**config.mk**
```make
export PLATFORM = asap7
export DESIGN_NAME = mux_scan_sched_flat
export DESIGN_NICKNAME = d
export VERILOG_FILES = /design/src/rtl/mux_scan_sched_if.sv /design/src/rtl/mux_scan_sched.sv /design/src/flat_wrapper.sv
export SDC_FILE = /design/constraint.sdc
export NUM_CORES = 1
export LEC_CHECK = 0
export BUFFER_PORTS_ARGS = -buffer_cell BUFx4_ASAP7_75t_R
export CORE_UTILIZATION = 50
export CORNER = BC
export DETAILED_ROUTE_END_ITERATION = 10
export PLACE_DENSITY = 0.7
export SETUP_SLACK_MARGIN = 20.0
export SYNTH_ARGS = -nofsm -noshare
export SYNTH_HDL_FRONTEND = slang
export SYNTH_SLANG_ARGS = --single-unit
```
**constraint.sdc**
```tcl
# times in ps, capacitances in fF
create_clock -name clk -period 300 [get_ports clk]
set_clock_uncertainty 20 [all_clocks]
set_input_delay 45 -clock clk [delete_from_list [all_inputs] [get_ports clk]]
set_output_delay 45 -clock clk [all_outputs]
set_load 10 [all_outputs]
```
**src/rtl/mux_scan_sched_if.sv**
```systemverilog
// Bus between the scan scheduler and the control plane / mux datapath.
// The master side drives enable, requests and the mux output; the slave
// side (the scheduler) drives select, grant, samples and status.
interface mux_scan_sched_if;
   logic       en;
   logic [3:0] req;
   logic       mux_y;
   logic [1:0] sel;
   logic [3:0] grant;
   logic [3:0] sample;
   logic [3:0] sample_vld;
   logic       cap_stb;
   logic       frame_done;
   logic       busy;

   modport master (
      output en, req, mux_y,
      input  sel, grant, sample, sample_vld, cap_stb, frame_done, busy
   );

   modport slave (
      input  en, req, mux_y,
      output sel, grant, sample, sample_vld, cap_stb, frame_done, busy
   );
endinterface

```
**src/rtl/mux_scan_sched.sv**
```systemverilog
// Round-robin scan scheduler for a 4-channel time-multiplexed sampling path.
// Each granted channel gets one settle cycle plus DWELL hold cycles; the mux
// output is captured into that channel's sample bit on the last hold cycle.
module mux_scan_sched #(
   parameter int unsigned DWELL = 4
) (
   input logic             clk,
   input logic             rst,
   mux_scan_sched_if.slave bus
);

   typedef enum logic [1:0] {IDLE, SETTLE, HOLD} state_t;

   localparam logic [7:0] DWELL_M1 = 8'(DWELL - 1);

   state_t     state_q, state_d;
   logic [7:0] cnt_q, cnt_d;
   logic [1:0] ptr_q, ptr_d;
   logic [1:0] sel_q, sel_d;
   logic [3:0] grant_q, grant_d;
   logic [3:0] sample_q, sample_d;
   logic [3:0] vld_q, vld_d;
   logic       capStb_q, capStb_d;
   logic       frameDone_q, frameDone_d;

   logic       capture;
   logic       arbPoint;
   logic       go;
   logic [1:0] base;
   logic [1:0] cand;
   logic [1:0] pickIdx;
   logic       pickFound;

   // Round-robin pick: search from the channel after the last one served,
   // wrapping back to it last. In HOLD the channel being captured now is
   // the reference, since ptr only catches up at the capture edge.
   always_comb begin
      base      = (state_q == HOLD) ? sel_q : ptr_q;
      cand      = 2'd0;
      pickIdx   = 2'd0;
      pickFound = 1'b0;
      for (int i = 4; i >= 1; i--) begin
         cand = base + 2'(i);
         if (bus.req[cand]) begin
            pickIdx   = cand;
            pickFound = 1'b1;
         end
      end
   end

   assign capture  = (state_q == HOLD) && (cnt_q == 8'd0);
   assign arbPoint = (state_q == IDLE) || capture;
   assign go       = arbPoint && bus.en && pickFound;

   // State and datapath registers with synchronous reset.
   always_ff @(posedge clk) begin
      if (rst) begin
         state_q     <= IDLE;
         cnt_q       <= 8'd0;
         ptr_q       <= 2'd3;
         sel_q       <= 2'd0;
         grant_q     <= 4'd0;
         sample_q    <= 4'd0;
         vld_q       <= 4'd0;
         capStb_q    <= 1'b0;
         frameDone_q <= 1'b0;
      end else begin
         state_q     <= state_d;
         cnt_q       <= cnt_d;
         ptr_q       <= ptr_d;
         sel_q       <= sel_d;
         grant_q     <= grant_d;
         sample_q    <= sample_d;
         vld_q       <= vld_d;
         capStb_q    <= capStb_d;
         frameDone_q <= frameDone_d;
      end
   end

   // Next-state logic and dwell counter sequencing.
   always_comb begin
      state_d = state_q;
      cnt_d   = cnt_q;
      unique case (state_q)
         IDLE: begin
            if (go) state_d = SETTLE;
         end
         SETTLE: begin
            state_d = HOLD;
            cnt_d   = DWELL_M1;
         end
         HOLD: begin
            if (capture) state_d = go ? SETTLE : IDLE;
            else         cnt_d   = cnt_q - 8'd1;
         end
         default: state_d = IDLE;
      endcase
   end

   // Output-side next values: grant/select on a pick, capture and pulses
   // at the end of a slot. Only the captured channel's sample bit moves.
   always_comb begin
      sel_d       = sel_q;
      grant_d     = grant_q;
      sample_d    = sample_q;
      vld_d       = vld_q;
      ptr_d       = ptr_q;
      capStb_d    = 1'b0;
      frameDone_d = 1'b0;
      if (go) begin
         sel_d   = pickIdx;
         grant_d = 4'b0001 << pickIdx;
      end
      if (capture) begin
         sample_d[sel_q] = bus.mux_y;
         vld_d[sel_q]    = 1'b1;
         ptr_d           = sel_q;
         capStb_d        = 1'b1;
         if (go) begin
            frameDone_d = (pickIdx <= sel_q);
         end else begin
            grant_d     = 4'd0;
            frameDone_d = 1'b1;
         end
      end
   end

   assign bus.sel        = sel_q;
   assign bus.grant      = grant_q;
   assign bus.sample     = sample_q;
   assign bus.sample_vld = vld_q;
   assign bus.cap_stb    = capStb_q;
   assign bus.frame_done = frameDone_q;
   assign bus.busy       = (state_q != IDLE);

endmodule

```
**src/flat_wrapper.sv**
```systemverilog
// flat-port wrapper written by rule: the top's interface ports become plain ports
module mux_scan_sched_flat 
#(
   parameter int unsigned DWELL = 4
)
  (clk, rst, bus_en, bus_req, bus_mux_y, bus_sel, bus_grant, bus_sample, bus_sample_vld, bus_cap_stb, bus_frame_done, bus_busy);
  mux_scan_sched_if bus_i ();
  input logic clk;
  input logic rst;
  input wire logic [$bits(bus_i.en)-1:0] bus_en;
  input wire logic [$bits(bus_i.req)-1:0] bus_req;
  input wire logic [$bits(bus_i.mux_y)-1:0] bus_mux_y;
  output wire logic [$bits(bus_i.sel)-1:0] bus_sel;
  output wire logic [$bits(bus_i.grant)-1:0] bus_grant;
  output wire logic [$bits(bus_i.sample)-1:0] bus_sample;
  output wire logic [$bits(bus_i.sample_vld)-1:0] bus_sample_vld;
  output wire logic [$bits(bus_i.cap_stb)-1:0] bus_cap_stb;
  output wire logic [$bits(bus_i.frame_done)-1:0] bus_frame_done;
  output wire logic [$bits(bus_i.busy)-1:0] bus_busy;
  assign bus_i.en = bus_en;
  assign bus_i.req = bus_req;
  assign bus_i.mux_y = bus_mux_y;
  assign bus_sel = bus_i.sel;
  assign bus_grant = bus_i.grant;
  assign bus_sample = bus_i.sample;
  assign bus_sample_vld = bus_i.sample_vld;
  assign bus_cap_stb = bus_i.cap_stb;
  assign bus_frame_done = bus_i.frame_done;
  assign bus_busy = bus_i.busy;
  mux_scan_sched #(.DWELL(DWELL)) u_core (.clk(clk), .rst(rst), .bus(bus_i));
endmodule
```
Yosys cells after proc, flatten, opt, wreduce, memory -nomap -nowiden
Index checks and enable logic that the tools add are counted.
{"block": "totals", "regBits": 28, "latchBits": 0, "mem_bits_rw": 0, "mem_bits_ro": 0, "elab_cells": 71, "n_memories": 0}
{"block": "op_classes", "n_addsub": 4, "multipliers": 0, "div": 0, "magnitude_cmp": 7, "n_eq_ne": 5, "shifts": 1, "mux": 31, "bitwise_logic": 2, "n_reduce_logical": 12}
{"operator": "case mux 8 bit (2 select lines)", "count": 1}
{"operator": "less-than comparator 2 x 3 -> 1 bit (second input constant)", "count": 5}
{"operator": "2-to-1 mux 2 bit", "count": 7}
{"operator": "2-to-1 mux 1 bit", "count": 12}
{"operator": "2-to-1 mux 4 bit", "count": 3}
{"operator": "binary-select mux 1 bit (select 2 bit)", "count": 4}
{"operator": "zero test 8 bit", "count": 1}
{"operator": "2-to-1 mux 8 bit", "count": 1}
{"operator": "subtractor 8 x 1 -> 8 bit (second input constant)", "count": 1}
{"operator": "case mux 2 bit (3 select lines)", "count": 1}
{"operator": "adder 2 bit (second input constant)", "count": 2}
{"operator": "bitwise mux 4 bit", "count": 1}
{"operator": "logical AND 1 bit", "count": 4}
{"operator": "!= test 2 x 1 -> 1 bit (second input constant)", "count": 2}
{"operator": "bitwise OR 4 bit", "count": 1}
{"operator": "AND reduction 2 bit", "count": 2}
{"operator": "nonzero test 2 bit", "count": 2}
{"operator": "left shift 1 x 2 -> 4 bit (first input constant)", "count": 1}
{"operator": "adder 2 x 1 -> 2 bit (second input constant)", "count": 1}
{"operator": "demux 1 bit (select 2 bit)", "count": 1}
{"operator": "== test 2 x 1 -> 1 bit (second input constant)", "count": 1}
{"operator": "== test 2 bit (second input constant)", "count": 1}
{"operator": ">= comparator 2 x 1 -> 1 bit (second input constant)", "count": 1}
{"operator": "<= comparator 2 bit", "count": 1}
{"operator": "5 further kinds", "count": 5}

Depth between registers and ports, before layout
Gate-level depths: netlist of the first run.
{"block": "depth", "depth_word": 12, "ltp_mapped": 8, "mapped_depth_nobuf": 7}

Worst setup path before layout of the first run
No wires, ideal clock.
{"block": "synth_path", "kind": "flip-flop to flip-flop", "from": "register u_core.sel_q[1], in the netlist u_core.bus.sel[1]", "to": "register u_core.frameDone_q, in the netlist u_core.bus.frame_done", "arrival_time_ps": 208.1, "t_required_ps": 265.0, "setup_slack_ps": 56.9, "stages_incl_launch_ff": 8, "path_cell_list": "DFFHQNx1 > INVx1 > AND4x1 > OR4x1 > AO32x1 > AOI21x1 > MAJx2 > OA21x2"}
{"block": "synth_between", "elab_chain_cells": 9, "elab_cells_between_ends": 23, "cone_classes": "add/sub: 3; order compare: 1; mux: 18; reduce/logical: 1"}
{"item": "from (decl)", "line_no": "mux_scan_sched.sv:19", "rtl": "logic [1:0] sel_q, sel_d;"}
{"item": "from (signal assigned)", "line_no": "mux_scan_sched.sv:71", "rtl": "sel_q <= sel_d;"}
{"item": "2-to-1 mux 2 bit", "line_no": "mux_scan_sched.sv:38", "rtl": "base = (state_q == HOLD) ? sel_q : ptr_q;"}
{"item": "adder 2 bit or binary-select mux 1 bit (select 2 bit) (tied branches)", "line_no": "mux_scan_sched.sv:43, mux_scan_sched.sv:44"}
{"item": "binary-select mux 1 bit (select 2 bit) or 2-to-1 mux 1 bit (tied branches)", "line_no": "mux_scan_sched.sv:44", "rtl": "if (bus.req[cand]) begin"}
{"item": "2-to-1 mux 1 bit (implied by the code) or 2-to-1 mux 2 bit (tied branches)", "line_no": "mux_scan_sched.sv:44"}
{"item": "2-to-1 mux 2 bit or 2-to-1 mux 1 bit (tied branches) (3 in series)", "line_no": "mux_scan_sched.sv:44"}
{"item": "<= comparator 2 bit or logical AND 1 bit (tied branches)", "line_no": "mux_scan_sched.sv:120, mux_scan_sched.sv:53"}
{"item": "2-to-1 mux 1 bit *", "line_no": "mux_scan_sched.sv:119", "rtl": "if (go) begin"}
{"item": "to (signal assigned)", "line_no": "mux_scan_sched.sv:76", "rtl": "frameDone_q <= frameDone_d;"}
{"item": "to (decl)", "line_no": "mux_scan_sched.sv:24", "rtl": "logic frameDone_q, frameDone_d;"}
Every way passes the cells marked *; elsewhere a longest branch is shown, timed or not. The select of a mux whose other input is x is not followed.
A chain may end at the register's enable or synchronous reset.

Final worst setup path of the first run
{"block": "layout_path", "from": "register u_core.state_q[1]", "to": "register u_core.frameDone_q, in the netlist u_core.bus.frame_done"}
{"block": "layout_between", "elab_chain_cells": 10, "elab_cells_between_ends": 30, "cone_classes": "add/sub: 3; order compare: 1; eq/ne: 1; mux: 18; bitwise: 1; reduce/logical: 6"}
{"item": "from (decl)", "line_no": "mux_scan_sched.sv:16", "rtl": "state_t state_q, state_d;"}
{"item": "from (signal assigned)", "line_no": "mux_scan_sched.sv:68", "rtl": "state_q <= state_d;"}
{"item": "== test 2 bit", "line_no": "mux_scan_sched.sv:38, mux_scan_sched.sv:51"}
{"item": "2-to-1 mux 2 bit", "line_no": "mux_scan_sched.sv:38"}
{"item": "adder 2 bit or binary-select mux 1 bit (select 2 bit) (tied branches)", "line_no": "mux_scan_sched.sv:43, mux_scan_sched.sv:44"}
{"item": "binary-select mux 1 bit (select 2 bit) or 2-to-1 mux 1 bit (tied branches)", "line_no": "mux_scan_sched.sv:44"}
{"item": "2-to-1 mux 1 bit (implied by the code) or 2-to-1 mux 2 bit (tied branches)", "line_no": "mux_scan_sched.sv:44"}
{"item": "2-to-1 mux 2 bit or 2-to-1 mux 1 bit (tied branches) (3 in series)", "line_no": "mux_scan_sched.sv:44"}
{"item": "<= comparator 2 bit or logical AND 1 bit (tied branches)", "line_no": "mux_scan_sched.sv:120, mux_scan_sched.sv:53"}
{"item": "2-to-1 mux 1 bit", "line_no": "mux_scan_sched.sv:119"}
Parallel ways exist; a longest one is shown, timed or not. The select of a mux whose other input is x is not followed.

==> impl.org, run 1 <==
** Run status
- The run finished with clean final reports.

** Layout
- # fillers :: ~220
- Final core utilization :: 0.6134
- Area growth from synthesis to layout :: 15.96%
- NumNets Final :: ~200
- Final antenna diode count :: 0
- In the final layout, the share of cells above drive strength 1 is 0.3125.

** Die
- In this run the count of I/O pins placed on the die edge is 25.
- From bottom edge to top edge, the die measures 8.524 um.
- Initial core utilization :: 0.5290
- Die Area :: 72.66 sq um
- Count of standard-cell rows :: 23
- Core area :: 40.24 sq um
- The die is between 8 and 9 um wide.

** Clock network
- In this run, CTS created clock tree buffers numbering 3.
- Clock root cell :: BUFx2_ASAP7_75t_R
- Maximum buffer depth of the clock tree :: 2
- Max H-tree Level :: 1
- Number of clock sinks :: 28
- Number of cells upsized or downsized after cts :: 0
- Clock-pin slew was measured on the worst setup and hold paths at 32 ps.
- Buffers added to address setup during post-CTS repair amount to 0.
- Worst skew pair latency :: 37 ps
- TritonCTS built the clock tree.
- For this design, the CTS-stage hold fixing added 0 buffers.

** Worst setup path
- Counting buffers and inverters, the worst setup path is 7 cells deep.
- Critical Setup Path Class :: flop to flop
- STA classifies the critical path endpoint as a flop.
- Kind of start point of the critical path :: flop
- Worst reg-to-reg path cell count :: 7
- CP most frequent cell :: AO21x1_ASAP7_75t_R
- Worst-path fanout max :: 8
- Required time of the worst setup path :: roughly 310 ps
- Buffer and inverter count on the worst path :: 1
- Worst-path cell chain :: INVx2, NAND2x1, AO21x1, AO21x1, AO221x1, MAJx2, OA21x2
- The kind of cell with the highest combined delay along the critical path is compound AO/OA/AOI/OAI gates.
- Data arrives at the worst endpoint at ~260 ps.
- The largest individual stage delay along the critical path comes from the cell DFFHQNx1_ASAP7_75t_R.
- Delay contributed by the slowest stage of the critical path :: 59 ps

** GRT
- All-layer global routing usage :: 0.06934
- Number of global-route vias before repair :: 1,422
- Entering global routing, the biggest net connects 16 pins.
- Wire length of the first global-routing pass :: just over 600 um
- Summed over all layers, the global routing overflow is 0.

** Power
- VDD sags by at most 4280 uV.
- Internal power :: 0.2093 mW
- Lkg Pwr :: 15.29 nW
- Power comes to ~0.32 mW.
- In this run the power density over the cells is 12,890 mW/mm^2.
- Of the total power, combinational logic draws 0.312.
- Switching share of power :: 0.3421
- Part of the power in registers :: 0.518
- The analysis attributes to net switching a power of 0.1088 mW.
- Of the total power, the clock network draws 0.170.

** Placed design
- HPWL after DPL :: approximately 300 um
- At the end of routability-driven placement, the weighted congestion stood at 0.5323.
- Input and output buffers added on the ports amount to 24.

** Timing
- In this run the tightest slew margin relative to its limit is 0.7888.
- Fin crit share :: 0.8132
- Shortest period the worst path allows :: ~240 ps
- For the final routed database, the setup TNS stands at 0 ps.
- For this run, the top clock speed supported by timing is approximately 4.1 GHz.
- Setup violations remaining at the end of the flow were counted as 0.
- Setup repair after global routing left no endpoint under its margin.
- The number of hold-slack violations in the final timing report was 0.
- At the pin with the least slew margin, the transition time is 67.60 ps.
- The max-slew violation total from the final report came to 0.

** Synthesis
- Of the total synthesized cell area, the portion taken by AND, OR, NAND and NOR gates is 0.2712.
- Synthesis inferred 28 register bits.
- In the synthesized netlist, the number of instances is about 170.
- XOR/XNOR Fraction of Synth Area :: 0.007534
- After synthesis the cells add up to 21.29 sq um.
- The netlist uses 29 different library cells.
- For this run, the number of Yosys warnings is 1.
- Post-Syn Area per Cell :: 0.1238 sq um
- Of the total synthesized cell area, the portion taken by full adders, half adders and majority gates is 0.006164.
- Synthesis produced a netlist with a net count of 180.
- Compound-Gate Fraction of Synth Area :: 0.2342
- Of the synthesized area, sequential elements account for 0.3836.
- By area, the combinational part of the netlist is dominated by simple AND/OR/NAND/NOR gates.

** Drt
- Final antenna-violating net count :: 0
- Total M4 wirelength after detailed routing :: 37 um
- Number of DRC markers after the initial detailed-route iteration :: 57
- The pre-antenna-repair detailed-routing pass consisted of 2 iterations.
- Detailed-routing wirelength on M2 :: 144 um
- In the detailed route, the total length drawn on M3 is ~190 um.
- DRC violation count after routing :: 0
- Avg Vias per Cell :: 6.399
- The routed design has slightly below 400 um of wire.
- Summing over every cut layer, the via total after detailed routing is 1,523.
- After detailed routing, the average wire length per cell comes to 1.630 um.

** Min path
- Count of cells along the worst hold path :: 2
- The worst hold path belongs to the class input port to flop.

** Job
- Max-cap violations in this run came to 0.
cell usage in the layout (no fill, tap or decap), types with 6 or more instances in the layout:
master	synthesis	layout
OR3x1_ASAP7_75t_R	9	9
BUFx4_ASAP7_75t_R	0	24
AND3x1_ASAP7_75t_R	9	9
INVx1_ASAP7_75t_R	29	29
AOI21x1_ASAP7_75t_R	9	9
NAND2x1_ASAP7_75t_R	15	15
AND4x1_ASAP7_75t_R	7	7
DFFHQNx1_ASAP7_75t_R	28	28
OA211x2_ASAP7_75t_R	11	11
AND2x2_ASAP7_75t_R	6	6
AO21x1_ASAP7_75t_R	11	11
synthesized netlist by cell type:
cell	number	area [sq um]
OA211x2_ASAP7_75t_R	11	1.283
BUFx3_ASAP7_75t_R	2	0.1750
XNOR2x2_ASAP7_75t_R	1	0.1604
AND2x2_ASAP7_75t_R	6	0.5249
AND4x1_ASAP7_75t_R	7	0.7144
DFFHQNx1_ASAP7_75t_R	28	8.165
OR3x1_ASAP7_75t_R	9	0.7873
BUFx2_ASAP7_75t_R	4	0.2916
NAND3x2_ASAP7_75t_R	1	0.2916
NOR2x1_ASAP7_75t_R	5	0.4374
MAJx2_ASAP7_75t_R	1	0.1312
INVx1_ASAP7_75t_R	29	1.268
AOI21x1_ASAP7_75t_R	9	1.050
AND3x1_ASAP7_75t_R	9	0.7873
AND5x2_ASAP7_75t_R	1	0.2916
AO21x1_ASAP7_75t_R	11	0.9623
AO32x2_ASAP7_75t_R	2	0.2624
NOR2x2_ASAP7_75t_R	1	0.1458
OR4x1_ASAP7_75t_R	3	0.3062
BUFx6f_ASAP7_75t_R	1	0.1458
AO221x1_ASAP7_75t_R	1	0.1458
INVx3_ASAP7_75t_R	1	0.07290
AOI221x1_ASAP7_75t_R	2	0.4082
INVx2_ASAP7_75t_R	2	0.1166
NAND2x1_ASAP7_75t_R	15	1.312
OA21x2_ASAP7_75t_R	4	0.4082
OR2x2_ASAP7_75t_R	2	0.1750
OAI21x1_ASAP7_75t_R	1	0.1166
AO32x1_ASAP7_75t_R	3	0.3499
stage by stage:
step	std cells	hold slack (ps)	worst slack, ps	cell area [sq um]
final	238	6.838	56.05	24.68
after global routing	238	5.534	49.51	24.68
after CTS	238	6.966	57.59	24.68
after detailed placement	235	16.41	54.87	24.47
after global placement	235	16.15	60.78	24.47
after floorplan	172	15.41	56.89	21.29
final cells by class:
type,instances,area (sq um),share of cell area
inverters,32,1.458,0.05907
flip-flops and latches,28,8.165,0.3308
multi-input cells,105,11.05,0.4477
repair buffers,24,2.449,0.09923
clock buffers,3,0.2187,0.008860
well taps,46,1.341,0.05434
worst paths after layout:
| check | start | to | slack (ps) |
|---|---|---|---|
| worst min register to register | u_core.bus.sample_vld[0] | u_core.bus.sample_vld[0] | 18 |
| worst max-delay path | u_core.state_q[1] | u_core.bus.frame_done | 56 |
| worst max register to register | u_core.state_q[1] | u_core.bus.frame_done | 56 |
| worst min-delay path | rst | u_core.cnt_q[4] | 7 |
power groups by stage:
stage	clock network [mW]	registers [mW]	logic, mW
floorplan	0	0.167	0.0864
global placement	0	0.170	0.0983
detailed placement	0	0.170	0.0993
CTS	0.0548	0.165	0.0995
global route	0.0581	0.165	0.103
finish	0.0541	0.165	0.0993
cell families (layout without fill, tap and decap cells):
group / count (synthesis) / count (layout)
DFF: 28 / 28
xor gates and xnor gates: 1 / 1
buffers and inverters: 39 / 59
adders and majority gates: 1 / 1
AOI/OAI and AO/OA: 44 / 44
and+or+nand+nor: 59 / 59
routing by layer:
metal | global-route usage | share of wire
M7 | 0 | 0
M5 | 0.02108 | 0.036
M6 | 0 | 0
M4 | 0.02246 | 0.095
M3 | 0.1451 | 0.49
M2 | 0.1477 | 0.37
state kept, by name (all words and copies together), names as in the netlist:
signal / cells
u_core.bus.sample_vld: 4
u_core.bus.cap_stb: 1
u_core.bus.sel: 2
u_core.state_q: 2
u_core.bus.grant: 4
u_core.bus.frame_done: 1
u_core.bus.sample: 4
u_core.ptr_q: 2
u_core.cnt_q: 8
No activity file was read; power rests on OpenSTA's default activity.
==> run 2: changes to the inputs <==
==> constraint.sdc (replaced) <==
# times in ps, capacitances in fF
create_clock -name clk -period 230 [get_ports clk]
set_clock_uncertainty 20 [all_clocks]
set_input_delay 34.5 -clock clk [delete_from_list [all_inputs] [get_ports clk]]
set_output_delay 34.5 -clock clk [all_outputs]
set_load 10 [all_outputs]
==> run 2 against run 1 <==
Combinational power rose by 74%. Via count is 16% higher. Setup slack worse by 46 ps. Flip-flop and latch count unchanged.
==> impl.org, run 2 (synthesis results as in run 1) <==
** Layout
- Final antenna diode count :: 0 (unchanged)
- Area growth from synthesis to layout :: 35.14%
- In the layout the commonest cells are 27 x INVx1_ASAP7_75t_R, 26 x DFFHQNx1_ASAP7_75t_R, 25 x BUFx3_ASAP7_75t_R.
- u_core.cnt_q holds more flip-flops than any other register.
- Leaving out fill and tap cells, the most frequent cell in the layout is INVx1_ASAP7_75t_R.
- The post-layout net count came to 237 (+17%).
- Largest register FFs :: 8 (unchanged)
- Fraction of final layout cells with drive strength greater than 1 :: 0.4737 (+0.1612)
- # fillers :: 223 (unchanged)
- The utilization of the core after routing came to 0.7149 (+0.1014).
- Final design instance area without fill :: 28.77 sq um (+17%)

** Clock network
- Clock tree from TritonCTS :: built
- Number of clock sinks :: 28 (unchanged)
- The clock buffer count from CTS came to 3 (unchanged).
- Worst skew pair latency :: 38 ps (about the same)
- The register clock-pin slew on the reported worst setup and hold paths is 34 ps (+2 ps).
- Clock root cell :: BUFx2_ASAP7_75t_R
- The maximum clock path buffer count is 2 (unchanged).
- The total number of H-tree levels came to 1 (unchanged).

** Die
- The floorplan row count is 23 (unchanged).
- The die outline width came to 8.524 um (unchanged).
- The overall die height is 8.524 um (unchanged).
- The standard cell core area was 40.24 sq um (unchanged).
- Initial core utilization :: 0.5290 (unchanged)
- Die Area :: 72.66 sq um (unchanged)
- Boundary pin count :: 25 (unchanged)

** Timing
- Final hold violation count :: 0 (unchanged)
- The upper clock frequency limit came to 4.538 GHz (+11%).
- The setup slack of the critical path after layout is 9.616 ps (-46.44 ps).
- The part of the cycle the worst path needs is 0.9582 (+0.1450).
- The final-report setup violation count is 0 (unchanged).
- Shortest period the worst path allows :: 220.4 ps (-23.56 ps)
- The slew at the pin with the worst max-slew slack is 62.78 ps (-4.816 ps).
- RSZ-0062 raised after global routing :: yes
- Rel. slew slack :: 0.8038 (+0.01505)
- Max-slew violations :: 0 (unchanged)

** Drt
- The total via count after detailed routing is 1,761 (+16%).
- Number of DRC markers after the initial detailed-route iteration :: 44 (-23%)
- Final antenna-violating net count :: 0 (unchanged)
- Avg Vias per Cell :: 6.427 (+0.44%)
- Routed length per instance :: 1.609 um (-1.3%)
- 1st-pass router iterations :: 2 (unchanged)
- DRC violation count after routing :: 0 (unchanged)
- Total Routed Length :: 441 um (+14%)

** Worst setup path
- Required time of the worst setup path :: 241 ps (-71 ps)
- STA classifies the critical path endpoint as a flop.
- Worst-path fanout max :: 6 (-2)
- The setup path with the least slack is of type flop to flop.
- Kind of start point of the critical path :: flop
- Data arrival time of the worst path :: 231 ps (-25 ps)

** GRT
- Wire length of the first global-routing pass :: 691 um (+11%)
- Pin count of the biggest net entering global routing :: 16 (unchanged)
- The overall track demand over capacity in global routing came to 0.07638 (+0.007041).
- Number of global-route vias before repair :: 1,578 (+11%)
- Remaining global-route overflow :: 0 (unchanged)

** Power
- The power density relative to cell area is 16,300 mW/mm^2 (+27%).
- Lkg Pwr :: 20.49 nW (+34%)
- The worst ir drop on vdd was 4254 uV (-0.61%).

** Placed design
- Post-detailed-placement cell area :: 25.38 sq um (+3.8%)
- The routability congestion estimate is 0.5044 (-5.2%).
- HPWL after DPL :: 312.4 um (+4.3%)
- Worst slack, placed :: -3.104 ps (-57.98 ps)
- The number of input and output port buffers inserted is 24 (unchanged).

** Run status
- Outcome :: finished, final reports clean

** Job
- The number of max-cap violations was 0 (unchanged).

** Min path
- The tightest min-delay check is of the input port to flop type.
[run 2: layer usage]
metal / routed length (um) / GRT usage / vias to the layer above / share of wire
M2: 165 / 0.1665 / 945 / 0.37
M7: 0 / 0 / - / 0
M6: 0 / 0 / 0 / 0
M3: 220 / 0.1611 / 106 / 0.50
M1: - / - / 701 / -
M5: 6 / 0.01612 / 0 / 0.014
M4: 48 / 0.02600 / 9 / 0.11
[run 2: worst paths after layout]
check / startpoint / slack [ps] / endpoint / depth (start not counted)
hold reg to reg: u_core.bus.sample_vld[0] / 18 / u_core.bus.sample_vld[0] / 1
hold / removal: rst / 9 / u_core.cnt_q[1] / 4
setup reg to reg: u_core.state_q[1] / 10 / u_core.bus.frame_done / 7
setup / recovery: u_core.state_q[1] / 10 / u_core.bus.frame_done / 7
[run 2: layout make-up]
cell class / instances / area, sq um / area share
Inverter: 32 / 1.560 / 0.05423
Tap cell: 46 / 1.341 / 0.04663
Timing Repair Buffer: 59 / 5.774 / 0.2007
Sequential cell: 28 / 8.194 / 0.2848
Clock buffer: 4 / 0.3353 / 0.01166
Multi-Input combinational cell: 105 / 11.56 / 0.4019
[run 2: repair_timing]
item,CTS,global route
resized for setup,8,12
pin swaps,9,17
setup buffers,10,11
setup endpoints to repair,10,16
hold endpoints to repair,8,1
cloned,1,0
hold buffers,4,1
[run 2: where the power goes]
group	total (mW)	switching [mW]	internal (mW)	leakage (nW)
clock network	0.0837	0.0553	0.0284	0.217
logic	0.173	0.0911	0.0824	15.7
registers	0.212	0.0102	0.202	4.60
[run 2: critical path, cell delays in order (launching register included)]
cell	delay, ps
DFFHQNx2_ASAP7_75t_R	54
BUFx6f_ASAP7_75t_R	18
OA211x2_ASAP7_75t_R	22
OR4x1_ASAP7_75t_R	31
AO32x1_ASAP7_75t_R	24
AOI21x1_ASAP7_75t_R	11
MAJx2_ASAP7_75t_R	18
OA21x2_ASAP7_75t_R	15
[run 2: stage by stage]
stage / total power [mW] / TNS, ps / cells / hold WS, ps
2_1_floorplan: 0.3321 / 0 / 172 / 15.41
3_3_place_gp: 0.3585 / 0 / 243 / 16.15
3_5_place_dp: 0.3605 / -8.683 / 243 / 16.55
4_1_cts: 0.4526 / 0 / 262 / 1.149
5_1_grt: 0.4796 / 0 / 274 / 8.808
6_report: 0.4690 / 0 / 274 / 9.244
==> run 3: changes to the inputs <==
--- a/config.mk
+++ b/config.mk
@@ -6,6 +6,7 @@
 export NUM_CORES = 1
 export LEC_CHECK = 0
 export BUFFER_PORTS_ARGS = -buffer_cell BUFx4_ASAP7_75t_R
+export CAP_MARGIN = 20
 export CORE_UTILIZATION = 50
 export CORNER = BC
 export DETAILED_ROUTE_END_ITERATION = 10
==> constraint.sdc (replaced) <==
# times in ps, capacitances in fF
create_clock -name clk -period 230 [get_ports clk]
set_clock_uncertainty 20 [all_clocks]
set_input_delay 34.5 -clock clk [delete_from_list [all_inputs] [get_ports clk]]
set_output_delay 34.5 -clock clk [all_outputs]
set_load 2 [all_outputs]
==> run 3 against run 2 <==
Sequential share of layout area grew 1.5 points. Setup slack gained 0.91 ps. Highest routed layer unchanged. Count of clock-buffer cells in the layout is the same.
==> impl.org, run 3 (synthesis results as in run 1) <==
** Run status
- The run finished with clean final reports.

** Layout
- Filler-free cell count of the finished design :: 262 (-4.4%)
- From synthesis to final layout, the design area changed by 28.08%.
- Register area :: 8.179 sq um (-0.18%)
- Most frequent cells in the layout :: 29 x INVx1_ASAP7_75t_R, 27 x DFFHQNx1_ASAP7_75t_R, 24 x BUFx4_ASAP7_75t_R
- # fillers :: 225 (+0.90%)
- Fraction of final layout cells with drive strength greater than 1 :: 0.4167 (-0.05702)
- The library cell used most frequently in the layout, excluding fill and tap cells, is INVx1_ASAP7_75t_R.
- The post-layout net count came to 225 (-5.1%).
- Final design instance area without fill :: 27.26 sq um (-5.2%)
- Ranked by flip-flop count, first place goes to u_core.cnt_q.
- The number of flip-flops in the largest register was 8 (unchanged).
- Final antenna diode count :: 0 (unchanged)
- Final core utilization :: 0.6775 (-0.03732)
- Combined area of the multi-input logic cells :: 11.27 sq um (-2.5%)

** Placed design
- The number of input and output port buffers inserted was 24 (unchanged).
- Post-detailed-placement cell area :: 25.43 sq um (+0.17%)
- Final GP Congestion :: 0.5309 (+5.3%)
- HPWL after DPL :: 308.9 um (-1.1%)
- The number of placed cells counting well taps is 244 (+0.41%).

** Timing
- The time the final worst path needs with I/O delays and setup came to 219.5 ps (-0.9059 ps).
- Final hold violation count :: 0 (unchanged)
- The worst relative slew slack is 0.8033 (about the same).
- Max-slew violations :: 0 (unchanged)
- Total negative slack for setup checks :: 0 ps (unchanged)
- The final-report setup violation count is 0 (unchanged).
- Setup repair after global routing could not meet its margin everywhere.
- The upper clock frequency limit was 4.556 GHz (+0.41%).
- The part of the cycle the worst path needs was 0.9543 (-0.003939).
- Worst Tran Pin Value :: 62.93 ps (+0.1468 ps)

** Min path
- The worst hold path stage count is 2 (-2).
- Destination of the worst hold path :: u_core.bus.sample[1]
- Path class of the lowest-slack min-delay path :: input port to flop
- In this run the most critical hold path is launched from bus_mux_y.

** Worst setup path
- Worst Setup End Kind :: flop
- The count of cells along the worst register-to-register path is 8 (+1).
- Critical Setup Path Class :: flop to flop
- The highest fanout seen on the critical path was 6 (unchanged).
- Delay contributed by the slowest stage of the critical path :: 52 ps (about the same)
- Largest delay contributor family on the critical path :: compound AO/OA/AOI/OAI gates
- Data arrival time of the worst path :: 229 ps (-3 ps)
- The buffers plus inverters on the worst setup path is 2 (+1).
- The setup slack of the most critical reg-to-reg path is 11 ps (about the same).
- Origin of the critical flop-to-flop path :: u_core.state_q[1]
- Cell type of the slowest stage on the worst timing path :: DFFHQNx2_ASAP7_75t_R
- In this run the critical register-to-register path is captured at u_core.bus.grant[3].
- Traced cell by cell, the critical path runs through INVx3, BUFx6f, AND4x1, OR3x1, OAI21x1, AO221x1, NOR2x1, AO32x2.
- Required time of the worst setup path :: 239 ps (-2 ps)
- Kind of start point of the critical path :: flop

** Clock network
- CTS Hold Buffers Added :: 0 (-4)
- Number of clock sinks :: 28 (unchanged)
- The maximum clock path buffer count came to 2 (unchanged).
- Clock tree from TritonCTS :: built
- The clock buffer count from CTS was 3 (unchanged).
- The total number of H-tree levels came to 1 (unchanged).
- CTS placed an instance of BUFx2_ASAP7_75t_R at the clock tree root.
- The register clock-pin slew on the reported worst setup and hold paths is 34 ps (about the same).
- The later-pin clock latency in the skew report came to 38 ps (about the same).

** GRT
- All-layer global routing usage :: 0.07496 (-0.001419)
- The remaining global-route overflow came to 0 (unchanged).
- Number of global-route vias before repair :: 1,582 (+0.25%)
- The pin count of the biggest net entering global routing came to 16 (unchanged).
- The first-pass GRT wire length was 687 um (-0.58%).

** Drt
- DRC violation count after routing :: 0 (unchanged)
- Total Routed Length :: 413 um (-6.3%)
- The remaining antenna violation count after routing was 0 (unchanged).
- Routed length per instance :: 1.576 um (-2.1%)
- The detailed-router iteration count before antenna repair came to 3 (+1).
- The number of DRC markers in iteration 0 is 46 (+4.5%).
- The total via count after detailed routing was 1,623 (-7.8%).
- The detail-routed via count per cell was 6.195 (-3.6%).

** Power
- The worst ir drop on vdd is 4697 uV (+10%).
- Lkg Pwr :: 18.66 nW (-8.9%)
- Pwr Density :: 15,620 mW/mm^2 (-4.2%)

** Die
- Count of standard-cell rows :: 23 (unchanged)
- Horizontal die dimension :: 8.524 um (unchanged)
- The top-level port count is 25 (unchanged).
- Initial core utilization :: 0.5290 (unchanged)
- The standard cell core area came to 40.24 sq um (unchanged).
- Die Area :: 72.66 sq um (unchanged)
- Die Span Y :: 8.524 um (unchanged)

** Job
- Max-cap violation count :: 0 (unchanged)
## run 3: cell count changes in the layout (fill, tap and decap cells not counted), moves of 2 or more
cell | previous run | this run
INVx4_ASAP7_75t_R | 2 | 0
NAND2x2_ASAP7_75t_R | 3 | 1
INVx1_ASAP7_75t_R | 27 | 29
NAND2x1_ASAP7_75t_R | 12 | 14
BUFx3_ASAP7_75t_R | 25 | 19
BUFx2_ASAP7_75t_R | 8 | 4
BUFx6f_ASAP7_75t_R | 6 | 4
## run 3: final cells by class
| type | count | share of cell area |
|---|---|---|
| tap | 46 | 0.04920 |
| clock buffer | 4 | 0.01070 |
| sequential | 28 | 0.3000 |
| timing repair buffer | 47 | 0.1722 |
| inverter | 32 | 0.05455 |
| multi-input combinational | 105 | 0.4134 |
## run 3: worst max path at each step
stage	cells past startpoint	slack, ps	start	to
floorplan	8	10	u_core.state_q[1]	u_core.bus.sel[0]
global placement	7	3	u_core.cnt_q[1]	u_core.bus.sel[0]
detailed placement	6	-1	u_core.cnt_q[1]	u_core.bus.grant[3]
CTS	8	13	u_core.state_q[1]	u_core.bus.grant[3]
global route	8	7	u_core.state_q[1]	u_core.bus.grant[3]
finish	8	11	u_core.state_q[1]	u_core.bus.grant[3]
## run 3: per-stage QoR
stage          total power [mW]  setup WS (ps)  hold slack, ps
2_1_floorplan            0.3125          9.931           15.41
4_1_cts                  0.4235          12.73           1.420
5_1_grt                  0.4366          7.292          0.2860
3_5_place_dp             0.3407         -1.448           16.54
6_report                 0.4259          10.52           1.760
3_3_place_gp             0.3393          3.317           16.16
## run 3: routing by layer
layer | GRT usage | part of all wire | wire length [um]
M7 | 0 | 0 | 0
M6 | 0 | 0 | 0
M5 | 0.01302 | 0.012 | 5
M4 | 0.02778 | 0.11 | 44
M3 | 0.1620 | 0.51 | 211
M2 | 0.1588 | 0.37 | 152
## run 3: timing repair
| action | CTS | global route |
|---|---|---|
| hold endpoints to repair | 0 | 0 |
| pin swaps | 16 | 4 |
| resized for setup | 6 | 1 |
| setup buffers | 13 | 1 |
| setup endpoints to repair | 10 | 10 |
## run 3: power breakdown
part	internal, mW	switching, mW
clock network	0.0235	0.0531
registers	0.201	0.00986
logic	0.0712	0.0669
total	0.296	0.130
